### src/rtl/pipe_pkg.sv
// Shared types and default payload widths for the pipeline stage registers.
// Each constant is the bundle width at one stage boundary.
package pipe_pkg;

    typedef enum logic [1:0] {
        EMPTY = 2'd0,
        ONE   = 2'd1,
        TWO   = 2'd2
    } pipe_state_t;

    localparam int IF_ID_W  = 64;
    localparam int ID_EX_W  = 180;
    localparam int EX_MEM_W = 251;
    localparam int MEM_WB_W = 104;

endpackage

### src/rtl/pipe_stage_hs_if.sv
// Valid/ready/data channel between two pipeline stages.
// The master drives the bundle and the slave answers with ready.
interface pipe_stage_hs_if
    import pipe_pkg::*;
#(
    parameter int WIDTH = EX_MEM_W
);
    logic             valid;
    logic             ready;
    logic [0:WIDTH-1] data;

    modport master (output valid, output data, input ready);
    modport slave  (input valid, input data, output ready);

endinterface

### src/rtl/pipe_data_reg.sv
// Payload register with load enable, synchronous clear and asynchronous reset.
// Clear wins over load so that a squash can never leave stale data behind.
module pipe_data_reg #(
    parameter int WIDTH = 8
) (
    input  logic             clk,
    input  logic             reset,
    input  logic             load,
    input  logic             clear,
    input  logic [0:WIDTH-1] d,
    output logic [0:WIDTH-1] q
);

    always_ff @(posedge clk or posedge reset) begin
        if (reset) begin
            q <= '0;
        end else if (clear) begin
            q <= '0;
        end else if (load) begin
            q <= d;
        end
    end

endmodule

### src/rtl/pipe_stage_hs.sv
// Handshaked pipeline stage register with flush and a saturating stall counter.
// Define PIPE_SKID_EN for a two-entry skid buffer with a registered in_ready.
module pipe_stage_hs
    import pipe_pkg::*;
#(
    parameter int WIDTH        = EX_MEM_W,
    parameter bit CLR_ON_FLUSH = 1'b1,
    parameter int CNT_W        = 16
) (
    input  logic               clk,
    input  logic               reset,
    input  logic               flush,
    pipe_stage_hs_if.slave     up,
    pipe_stage_hs_if.master    down,
    output logic [CNT_W-1:0]   stall_cnt
);

    pipe_state_t      state;
    pipe_state_t      state_n;
    logic             accept;
    logic             load_main;
    logic             clear;
    logic             in_ready;
    logic             out_valid;
    logic [0:WIDTH-1] main_d;
    logic [0:WIDTH-1] main_q;

    assign out_valid  = (state != EMPTY);
    assign accept     = up.valid && in_ready && !flush;
    assign clear      = flush && CLR_ON_FLUSH;
    assign up.ready   = in_ready;
    assign down.valid = out_valid;
    assign down.data  = main_q;

`ifdef PIPE_SKID_EN
    logic             in_ready_q;
    logic             load_skid;
    logic             main_from_skid;
    logic [0:WIDTH-1] skid_q;

    assign in_ready = in_ready_q;
    assign main_d   = main_from_skid ? skid_q : up.data;

    // Ready comes from a flop so the downstream ready never reaches upstream combinationally.
    always_ff @(posedge clk or posedge reset) begin
        if (reset) begin
            in_ready_q <= 1'b1;
        end else begin
            in_ready_q <= (state_n != TWO);
        end
    end

    pipe_data_reg #(.WIDTH(WIDTH)) u_skid_reg (
        .clk   (clk),
        .reset (reset),
        .load  (load_skid),
        .clear (clear),
        .d     (up.data),
        .q     (skid_q)
    );
`else
    assign in_ready = !out_valid || down.ready;
    assign main_d   = up.data;
`endif

    pipe_data_reg #(.WIDTH(WIDTH)) u_main_reg (
        .clk   (clk),
        .reset (reset),
        .load  (load_main),
        .clear (clear),
        .d     (main_d),
        .q     (main_q)
    );

    always_ff @(posedge clk or posedge reset) begin
        if (reset) begin
            state <= EMPTY;
        end else begin
            state <= state_n;
        end
    end

    always_comb begin
        state_n   = state;
        load_main = 1'b0;
`ifdef PIPE_SKID_EN
        load_skid      = 1'b0;
        main_from_skid = 1'b0;
`endif
        case (state)
            EMPTY: begin
                if (accept) begin
                    state_n   = ONE;
                    load_main = 1'b1;
                end
            end
            ONE: begin
                if (accept) begin
`ifdef PIPE_SKID_EN
                    if (down.ready) begin
                        load_main = 1'b1;
                    end else begin
                        state_n   = TWO;
                        load_skid = 1'b1;
                    end
`else
                    load_main = 1'b1;
`endif
                end else if (down.ready) begin
                    state_n = EMPTY;
                end
            end
            TWO: begin
`ifdef PIPE_SKID_EN
                if (down.ready) begin
                    state_n        = ONE;
                    load_main      = 1'b1;
                    main_from_skid = 1'b1;
                end
`else
                state_n = EMPTY;
`endif
            end
            default: state_n = EMPTY;
        endcase
        // Flush squashes both the held entries and this cycle's incoming bundle.
        if (flush) begin
            state_n   = EMPTY;
            load_main = 1'b0;
`ifdef PIPE_SKID_EN
            load_skid = 1'b0;
`endif
        end
    end

    always_ff @(posedge clk or posedge reset) begin
        if (reset) begin
            stall_cnt <= '0;
        end else if (out_valid && !down.ready && (stall_cnt != {CNT_W{1'b1}})) begin
            stall_cnt <= stall_cnt + 1'b1;
        end
    end

endmodule
### src/flat_wrapper.sv
// flat-port wrapper written by rule: the top's interface ports become plain ports
module pipe_stage_hs_flat import pipe_pkg::*;
#(
    parameter int WIDTH        = EX_MEM_W,
    parameter bit CLR_ON_FLUSH = 1'b1,
    parameter int CNT_W        = 16
)
  (clk, reset, flush, stall_cnt, up_valid, up_data, up_ready, down_valid, down_data, down_ready);
  pipe_stage_hs_if #(.WIDTH(WIDTH)) up_i ();
  pipe_stage_hs_if #(.WIDTH(WIDTH)) down_i ();
  input  logic clk;
  input  logic reset;
  input  logic flush;
  output logic [CNT_W-1:0] stall_cnt;
  input wire logic [$bits(up_i.valid)-1:0] up_valid;
  input wire logic [$bits(up_i.data)-1:0] up_data;
  output wire logic [$bits(up_i.ready)-1:0] up_ready;
  output wire logic [$bits(down_i.valid)-1:0] down_valid;
  output wire logic [$bits(down_i.data)-1:0] down_data;
  input wire logic [$bits(down_i.ready)-1:0] down_ready;
  assign up_i.valid = up_valid;
  assign up_i.data = up_data;
  assign up_ready = up_i.ready;
  assign down_valid = down_i.valid;
  assign down_data = down_i.data;
  assign down_i.ready = down_ready;
  pipe_stage_hs #(.WIDTH(WIDTH), .CLR_ON_FLUSH(CLR_ON_FLUSH), .CNT_W(CNT_W)) u_core (.clk(clk), .reset(reset), .flush(flush), .up(up_i), .down(down_i), .stall_cnt(stall_cnt));
endmodule
### config.mk
export PLATFORM = ihp-sg13g2
export DESIGN_NAME = pipe_stage_hs_flat
export DESIGN_NICKNAME = d
export VERILOG_FILES = /design/src/rtl/pipe_pkg.sv /design/src/rtl/pipe_stage_hs_if.sv /design/src/rtl/pipe_data_reg.sv /design/src/rtl/pipe_stage_hs.sv /design/src/flat_wrapper.sv
export SDC_FILE = /design/constraint.sdc
export NUM_CORES = 1
export LEC_CHECK = 0
export BUFFER_PORTS_ARGS = -buffer_cell sg13g2_buf_2
export CAP_MARGIN = 20
export CORE_UTILIZATION = 45
export CTS_CLUSTER_SIZE = 7
export DETAILED_ROUTE_END_ITERATION = 16
export PLACE_DENSITY = 0.87
export SETUP_SLACK_MARGIN = 0.2
export SLEW_MARGIN = 30
export SYNTH_ARGS = -nofsm -noshare
export SYNTH_HDL_FRONTEND = slang
export SYNTH_HIERARCHICAL = 1
export SYNTH_SLANG_ARGS = --single-unit
export TNS_END_PERCENT = 5
### constraint.sdc
create_clock -name clk -period 5.4 [get_ports clk]
set_clock_uncertainty 0.2 [all_clocks]
set_input_delay 0.81 -clock clk [delete_from_list [all_inputs] [get_ports clk]]
set_output_delay 0.81 -clock clk [all_outputs]
set_load 0.01 [all_outputs]
==> results of run 1 <==
==> synthesized netlist by cell type (all sizes together) <==
cell type  instances
and2               5
o21ai              1
nor3               4
nand3              2
nor2               6
dfrbpq           268
or3                2
and4               3
nand2            256
a21oi            257
mux2               2
nor2b              1
xor2               1
xnor2              5
nand4              8
nor4               1
a21o               2
a22oi              1
nand2b           253
inv                8
buf               84
==> per-layer routing <==
metal	GRT usage	part of all wire	up-vias
Metal5	0	0.00022	-
Metal4	0.00106	0.031	4
Metal3	0.174	0.45	275
Metal2	0.269	0.52	5111
Metal1	-	-	5345
==> worst max-delay path by stage <==
stage | from | end | slack (ns) | depth (start not counted)
final | down_ready | u_core/u_main_reg/q[245] | 2.67 | 11
after global routing | down_ready | u_core/u_main_reg/q[245] | 2.47 | 11
after CTS | down_ready | u_core/u_main_reg/q[245] | 2.68 | 11
after detailed placement | down_ready | u_core/u_main_reg/q[245] | 2.37 | 11
after global placement | down_ready | u_core/u_main_reg/q[241] | 2.44 | 11
after floorplan | reset | u_core/u_main_reg/q[0] | 2.04 | 1
==> final cells by class <==
| class | count | area [sq um] | share of cell area |
|---|---|---|---|
| clock buffer | 50 | 2070 | 0.0734 |
| inverter | 8 | 50.8 | 0.00180 |
| multi-input combinational | 810 | 7000 | 0.248 |
| sequential | 268 | 13100 | 0.465 |
| timing repair buffer | 691 | 5970 | 0.211 |
==> where the power goes <==
part,total [mW],switching (mW),internal (mW)
clock network,1.81,0.592,1.22
registers,2.86,0.0441,2.81
logic,0.387,0.204,0.183
==> cells by family after synthesis <==
logic type                synth area share
and+or+nand+nor                      0.206
DFF                                  0.600
AOI/OAI and AO/OA                    0.109
buffers and inverters               0.0796
xor gates and xnor gates           0.00398
muxes                              0.00166
==> worst register-to-register path: cells and delay by family (launching register included) <==
| family | cells | stage delay (ns) |
|---|---|---|
| and+or+nand+nor | 3 | 0.63 |
| AOI/OAI and AO/OA | 1 | 0.08 |
| buffers and inverters | 6 | 1.18 |
| DFF | 1 | 0.17 |
==> state kept, by name, summed over array words and instances, names as in the netlist <==
register,count
u_core/u_main_reg/q,251
u_core/stall_cnt,16
u_core/state,1
==> impl_metrics.ini, run 1 <==
[run_status]
status = finished, final reports clean

[clock_tree]
cts_root_buf = buf_8
clock_latency_ns = 0.30
cts_max_level = 3
numCtsBuffers = 48
cts_hold_buf = 0
cts.clk_slew.worst_paths_ns = 0.02
cts_tree = built
cts_sinks = 268
cts_resized = 0
cts_buffer_depth = 3
postCtsSetupRepairBufs = 0

[finish]
area_growth_pct = 29.0
layout_common_cells = 524 x buf_2, 268 x dfrbpq_1, 257 x a21oi_1
final_common_cell = buf_2
fin_area_sq_um = 28200
fillers = 2368
nets = 2083
fin_util = 0.596
layout-drive-gt1-share = 0.317
final_cells = 1827
n_antenna_cell = 0

[drt]
dr_total_vias = 10735
first_pass_iters = 4
routed_wl_microns = 55700
ant_nets = 0
route.metal4.wl_microns = 1740
wl_metal2_microns = 28700
wl_per_cell_microns = 30.5
drt_first_iter_violations = 624
wl_metal3_microns = 25300
vias_per_cell = 5.88
drc = 0

[sta]
post-route-min-period_ns = 2.73
fin_crit_sh = 0.506
max_freq_mhz = 366
holdWs_ns = 0.101
tightest_slew_ns = 0.504
fin_setup_tns_ns = 0
drv_fanout = 0
finalMaxSlewViolations = 0
setup_violations = 0
hold_violations = 0
rsz0062_at_grt = false
maxSlewHeadroom = 0.799
fin_ws_ns = 2.67

[hold_path]
min_to = u_core/u_main_reg/q[99]
hp-start = u_core/u_main_reg/q[99]
holdPathStages = 2
hp-class = reg -> reg

[worst_setup_path]
max_stage_delay_ns = 0.41
worstPathCellList = buf_2 > nor2b_2 > nor3_1 > buf_1 > buf_1 > buf_1 > buf_1 > buf_1 > buf_1 > nand2_1 > a21oi_1
timing.rr.end = u_core/u_main_reg/q[245]
crit_buf_inv = 7
r2r_slack_ns = 3.01
cp_max_fo = 8
worst-setup-path-type = in -> reg
worstPathArrival_ns = 2.70
slowest_stage = nor3_1
path_delay_family = buffers and inverters
required_ns = 5.37
cp-end-kind = flip-flop
cp-start-kind = input pin
reg2reg_depth = 10
timing.rr.start = u_core/state[0]
path_common_cell = buf_1

[die]
rows = 57
dieHeight_microns = 255
ioPinCount = 525
die_w_microns = 255
initial_core_util = 0.462
core_sq_um = 47400
dieArea_sq_um = 65200
taps = 0

[global_routing]
grt_max_degree = 9
grt_pass1_wl_microns = 82700
grt_pass1_vias = 11025
grtUsageTotal = 0.109
antenna_found_initial = 0
overflow = 0

[placed_design]
place.port_buffers = 524
dp_hpwl_microns = 45200
place_congestion = 0.622
dpl-instance-area_sq_um = 26100
dp_slack_ns = 2.37
dp_cells = 1777

[power]
p_leak_nw = 1410
power.density_nw_per_um2 = 179
power_mw = 5.06
irDropWorstVdd_mv = 6.07

[synthesis]
synth-seq-cells = 268
synth_area_leaders = dfrbpq_1 60%, a21oi_1 11%, nand2b_1 10%, nand2_1 8.5%, buf_8 5.3%
synth_area_per_cell_sq_um = 18.7
synth_cell_types = 28
syn-instance-count = 1170
ys_seq_area_frac = 0.600
yosysWarnings = 5
synth_top_area_share = 0.600
syn-num-nets = 1426
synthesis.area_sq_um = 21900
synth_top_cell_by_area = dfrbpq_1

[job]
drv_cap = 0
Note: power is estimated with default switching activity, not from simulation.
==> run 2, diff against run 1 <==
==> constraint.sdc (replaced) <==
create_clock -name clk -period 2.5 [get_ports clk]
set_clock_uncertainty 0.2 [all_clocks]
set_input_delay 0.375 -clock clk [delete_from_list [all_inputs] [get_ports clk]]
set_output_delay 0.375 -clock clk [all_outputs]
set_load 0.01 [all_outputs]
==> run 2 against run 1 <==
Count of clock-buffer cells in the layout did not move. Clock power grew 120%. First-iteration DRC count rose by 12%. Die area is the same. Sequential power rose by 120%. Design area rose by 1.6%. Core utilization increased by 0.98 points. Sequential cell count unchanged. Via count rose by 0.20%. Sequential share of layout area shrank 0.75 points. Global-route usage barely moved. Critical endpoint is now u_core/u_main_reg/q[140]. Largest power group unchanged.
==> impl_metrics.ini, run 2 (synthesized netlist as in run 1, its figures left out) <==
[power]
p_leak_nw = 1390
irDropWorstVdd_mv = 7.34
p_int_mw = 9.14
pwr-share-clk = 0.357
power.density_nw_per_um2 = 382
swShare = 0.166
p_seq_frac = 0.564
switchingPower_mw = 1.81
comb_power_share = 0.079

[worst_setup_path]
path_delay_family = buffers and inverters
cp-start-kind = flip-flop
cp-end-kind = flip-flop
slowest_stage = nor3_1
worstPathCellList = nor2b_2 > nor3_1 > buf_8 > buf_4 > buf_2 > buf_1 > buf_1 > buf_1 > nand2_1 > a21oi_1
required_ns = 2.47
crit_buf_inv = 6
r2r_slack_ns = 0.58
path_common_cell = buf_1
worst-setup-path-type = reg -> reg
worstPathArrival_ns = 1.89
cp_max_fo = 8
max_stage_delay_ns = 0.34

[clock_tree]
clock_latency_ns = 0.29
cts_buffer_depth = 3
postCtsSetupRepairBufs = 0
cts_hold_buf = 0
cts_tree = built
cts_resized = 0
cts.clk_slew.worst_paths_ns = 0.02
cts_sinks = 268
cts_max_level = 3
numCtsBuffers = 48
cts_root_buf = buf_8

[die]
dieHeight_microns = 255
ioPinCount = 525
core_sq_um = 47400
dieArea_sq_um = 65200
initial_core_util = 0.462
taps = 0
die_w_microns = 255
rows = 57

[finish]
top_register = u_core/u_main_reg/q
layout_common_cells = 545 x buf_2, 268 x dfrbpq_1, 257 x a21oi_1
layout-drive-gt1-share = 0.329
n_antenna_cell = 0
top_regs = u_core/u_main_reg/q x251, u_core/stall_cnt x16, u_core/state x1
final_common_cell = buf_2
area_growth_pct = 31.2
nets = 2117
largest_reg_flops = 251

[drt]
first_pass_iters = 5
drt_first_iter_violations = 701
routed.top_layer = Metal4
wl_metal2_microns = 29300
drc = 0
ant_nets = 0
dr_total_vias = 10757
vias_per_cell = 5.78
route.metal4.wl_microns = 1880
wl_per_cell_microns = 30.2
routed_wl_microns = 56200
wl_metal3_microns = 25000

[sta]
finalMaxSlewViolations = 0
max_freq_mhz = 520
setup_violations = 0
fin_crit_sh = 0.769
fin_setup_tns_ns = 0
drv_fanout = 0
maxSlewHeadroom = 0.832
fin_ws_ns = 0.576
tightest_slew_ns = 0.420
hold_violations = 0
rsz0062_at_grt = false
post-route-min-period_ns = 1.92

[placed_design]
place.port_buffers = 524
dp_hpwl_microns = 45900
dp_slack_ns = 0.366
place_congestion = 0.630

[global_routing]
grt_pass1_wl_microns = 82700
grt_max_degree = 9
grt_pass1_vias = 10920
antenna_found_initial = 0
overflow = 0
grtUsageTotal = 0.109

[hold_path]
hp-class = in -> reg

[job]
drv_cap = 0

[run_status]
status = finished, final reports clean
run 2: cell count changes in the layout (fill, tap and decap cells not counted):
cell	before	now
buf_2	524	545
inv_2	1	0
buf_1	167	169
inv_4	1	2
buf_4	0	3
buf_8	9	16
buf_16	41	42
run 2: worst paths after layout:
path,start,cells past startpoint,to
min in group asynchronous,reset,2,u_core/stall_cnt[0]
max reg2reg,u_core/state[0],10,u_core/u_main_reg/q[140]
min reg2reg,u_core/u_main_reg/q[27],2,u_core/u_main_reg/q[27]
min,flush,2,u_core/state[0]
max in group asynchronous,reset,5,u_core/u_main_reg/q[29]
max,u_core/state[0],10,u_core/u_main_reg/q[140]
run 2: final cells by class:
type	count	area, sq um
inverters	8	54.4
multi-input cells	810	7000
flip-flops and latches	268	13100
repair buffers	725	6420
fillers	2316	18700
clock buffers	50	2070
run 2: worst reg2reg max path, stage delays in order (launching register included):
cell	delay, ns
dfrbpq_1	0.17
nor2b_2	0.11
nor3_1	0.35
buf_8	0.20
buf_4	0.13
buf_2	0.08
buf_1	0.15
buf_1	0.18
buf_1	0.10
nand2_1	0.05
a21oi_1	0.07
run 2: through the flow:
| stage | cells | util | cell area, sq um | hold WS [ns] | total power, mW |
|---|---|---|---|---|---|
| finish | 1861 | 0.605 | 28700 | 0.0309 | 11.0 |
| global route | 1861 | 0.605 | 28700 | 0.00379 | 11.2 |
| CTS | 1861 | 0.605 | 28700 | 0.00511 | 11.0 |
| detailed placement | 1811 | 0.562 | 26600 | 0.0946 | 7.07 |
| global placement | 1806 | 0.561 | 26600 | 0.0829 | 7.04 |
| floorplan | 1170 | - | 21900 | 0.0945 | 6.69 |
run 2: power groups by stage:
stage	Sequential (mW)	Combinational, mW	Clock [mW]
after detailed placement	6.21	0.859	0
final	6.17	0.869	3.91
after floorplan	6.24	0.442	0
after CTS	6.17	0.867	3.95
after global routing	6.19	0.941	4.11
after global placement	6.20	0.832	0
run 2: layer usage:
metal / GRT usage / up-vias
Metal5: 0 / -
Metal4: 0.00173 / 0
Metal2: 0.271 / 5077
Metal1: - / 5408
Metal3: 0.173 / 272
==> run 3, diff against run 2 <==
--- a/config.mk
+++ b/config.mk
@@ -5,12 +5,13 @@
 export SDC_FILE = /design/constraint.sdc
 export NUM_CORES = 1
 export LEC_CHECK = 0
+export ABC_AREA = 1
 export BUFFER_PORTS_ARGS = -buffer_cell sg13g2_buf_2
 export CAP_MARGIN = 20
-export CORE_UTILIZATION = 45
+export CORE_UTILIZATION = 49
 export CTS_CLUSTER_SIZE = 7
 export DETAILED_ROUTE_END_ITERATION = 16
-export PLACE_DENSITY = 0.87
+export PLACE_DENSITY = 0.91
 export SETUP_SLACK_MARGIN = 0.2
 export SLEW_MARGIN = 30
 export SYNTH_ARGS = -nofsm -noshare
==> constraint.sdc (replaced) <==
create_clock -name clk -period 1.83 [get_ports clk]
set_clock_uncertainty 0.2 [all_clocks]
set_input_delay 0.2745 -clock clk [delete_from_list [all_inputs] [get_ports clk]]
set_output_delay 0.2745 -clock clk [all_outputs]
set_load 0.01 [all_outputs]
==> run 3 against run 2 <==
First-iteration DRC count rose to 2.8 times the previous value. Global-route usage up 7.3 points. Sequential power up 37%. Final cell count up 15%. Core utilization up 17 points. Design area up 14%. Combinational power up 88%. Area after synthesis down 3.3%. Sequential share of layout area down 5.5 points. Worst setup slack worse by 0.56 ns. Sequential cell count unchanged. Critical path depth up 1. Critical path type unchanged.
==> impl_metrics.ini, run 3 <==
[run_status]
status = finished, final reports clean

[worst_setup_path]
worstPathArrival_ns = 1.77
reg2reg_depth = 11
worstSetupStartpoint = u_core/stall_cnt[0]
cp_max_fo = 4
r2r_slack_ns = 0.02
cp-endpoint = u_core/stall_cnt[1]
required_ns = 1.79
cp-end-kind = flip-flop
timing.rr.end = u_core/stall_cnt[1]
cp-start-kind = flip-flop
timing.rr.start = u_core/stall_cnt[0]
worst-setup-path-type = reg -> reg

[global_routing]
grt_pass1_vias = 13714
grt_max_degree = 9
grt_pass1_wl_microns = 119000
overflow = 0
antenna_found_initial = 0
grtUsageTotal = 0.182

[synthesis]
synth_comb_area_leader = simple AND/OR/NAND/NOR gates
synth_area_leaders = dfrbpq_1 62%, nand2_1 18%, nand3_1 11%, buf_16 2.6%, buf_2 1.9%
ys_seq_area_frac = 0.621
synth_top_area_share = 0.621
muxShareOfSynthArea = 0
synthesis.area_sq_um = 21200
synth-seq-cells = 268
synthXorXnorAreaFrac = 0.00618
yosys.area_share.simple = 0.297
syn-instance-count = 1180
synthFlopType = dfrbpq_1
synth_top_cell_by_area = dfrbpq_1
syn-num-nets = 1436
yosysWarnings = 5
synth_cell_types = 24
synth_most_common_cell = nand2_1
ys_top_cells_by_count = 511 x nand2_1, 268 x dfrbpq_1, 256 x nand3_1
synth_area_per_cell_sq_um = 17.9
synth_compound_gate_area_share = 0.00600

[sta]
rsz0062_at_grt = true
maxSlewHeadroom = 0.880
post-route-min-period_ns = 1.81
tightest_slew_ns = 0.300
hold_violations = 0
drv_fanout = 0
fin_crit_sh = 0.990
max_freq_mhz = 552
finalMaxSlewViolations = 0
setup_violations = 0
holdWs_ns = 0.0328

[die]
rows = 54
die_w_microns = 243
core_sq_um = 42300
taps = 0
initial_core_util = 0.500
dieHeight_microns = 243
ioPinCount = 525
dieArea_sq_um = 58900

[finish]
top_register = u_core/u_main_reg/q
largest_reg_flops = 251
final_cells = 2136
fin_area_sq_um = 32600
n_antenna_cell = 0
layout-drive-gt1-share = 0.306
nets = 2392
area_growth_pct = 54.2
top_regs = u_core/u_main_reg/q x251, u_core/stall_cnt x16, u_core/state x1
fillers = 1321
final_common_cell = buf_2
layout_common_cells = 562 x buf_2, 505 x nand2_1, 265 x dfrbpq_1

[drt]
wl_per_cell_microns = 39.9
routed_wl_microns = 85200
drc = 0
wl_metal2_microns = 38800
first_pass_iters = 5
ant_nets = 0
vias_per_cell = 6.79
drt_first_iter_violations = 1990
dr_total_vias = 14505
wl_metal3_microns = 33000
route.metal4.wl_microns = 13100

[placed_design]
dpl-instance-area_sq_um = 26200
place.port_buffers = 524
dp_hpwl_microns = 47200
place_congestion = 0.645
dp_cells = 1821

[power]
irDropWorstVdd_mv = 14.3
p_leak_nw = 993
power.density_nw_per_um2 = 479
power_mw = 15.6

[clock_tree]
cts_root_buf = buf_8
cts_max_level = 3
cts_buffer_depth = 3
clock_latency_ns = 0.30
numCtsBuffers = 48
cts.clk_slew.worst_paths_ns = 0.03
cts_sinks = 268
cts_tree = built

[job]
drv_cap = 0

[hold_path]
hp-class = in -> async
[run 3: cell count changes after synthesis, sizes merged, moves of 4 or more]
cell    before  now
nand3        2  256
nor2b        1    5
and2         5    1
o21ai        1    7
inv          8   13
nand2      256  513
nand4        8    1
nand2b     253    3
a21oi      257    7
[run 3: cell type report]
cell class | count | area (sq um) | area share
inverters | 13 | 83.5 | 0.00256
multi-input cells | 814 | 6580 | 0.202
flip-flops and latches | 268 | 13100 | 0.403
clock buffers | 50 | 2070 | 0.0635
repair buffers | 991 | 10700 | 0.329
[run 3: where the power goes]
part / internal, mW / total (mW) / switching [mW]
combinational: 0.791 / 1.63 / 0.834
sequential: 8.31 / 8.47 / 0.152
clock: 3.60 / 5.54 / 1.94
total: 12.7 / 15.6 / 2.92
[run 3: cell families after synthesis]
group	count (synthesis)
buf+inv	98
xor+xnor	9
compound gates	14
simple gates	791
flops	268
[run 3: metal layers]
metal | GRT usage | part of all wire
Metal5 | 0 | 0.0038
Metal3 | 0.243 | 0.39
Metal2 | 0.464 | 0.46
Metal4 | 0.0503 | 0.15
[run 3: worst min path at each step]
stage / from / end / slack, ns / cells past startpoint
floorplan: u_core/u_main_reg/q[10] / u_core/u_main_reg/q[10] / 0.09 / 2
global placement: u_core/u_main_reg/q[183] / u_core/u_main_reg/q[183] / 0.07 / 2
detailed placement: u_core/u_main_reg/q[180] / u_core/u_main_reg/q[180] / 0.08 / 2
CTS: reset / u_core/u_main_reg/q[1] / 0.003 / 2
global route: reset / u_core/u_main_reg/q[1] / 0.009 / 2
finish: reset / u_core/u_main_reg/q[1] / 0.03 / 2
[run 3: timing repair]
action,4_1_cts,5_1_grt
pin swaps,6,9
setup endpoints to repair,50,107
hold buffers,253,0
setup buffers,11,1
hold endpoints to repair,252,0
gates resized for setup,8,43
[run 3: critical path, stage by stage, from the launching register on]
cell and delay [ns]:
dfrbpq_2 0.20, nand2_2 0.08, nor3_2 0.16, nand4_1 0.16, nor3_2 0.12, nand3_1 0.17
nor3_2 0.17, nand2b_2 0.11, nand2_2 0.09, buf_2 0.11, nand2_2 0.04, o21ai_1 0.06
[run 3: stage by stage]
stage               setup slack [ns]  setup TNS, ns  utilization
floorplan                      0.146              0            -
global placement               0.139              0        0.618
detailed placement           -0.0105        -0.0105        0.618
CTS                            0.149              0        0.768
global route                 -0.0333        -0.0562        0.771
finish                        0.0189              0        0.771
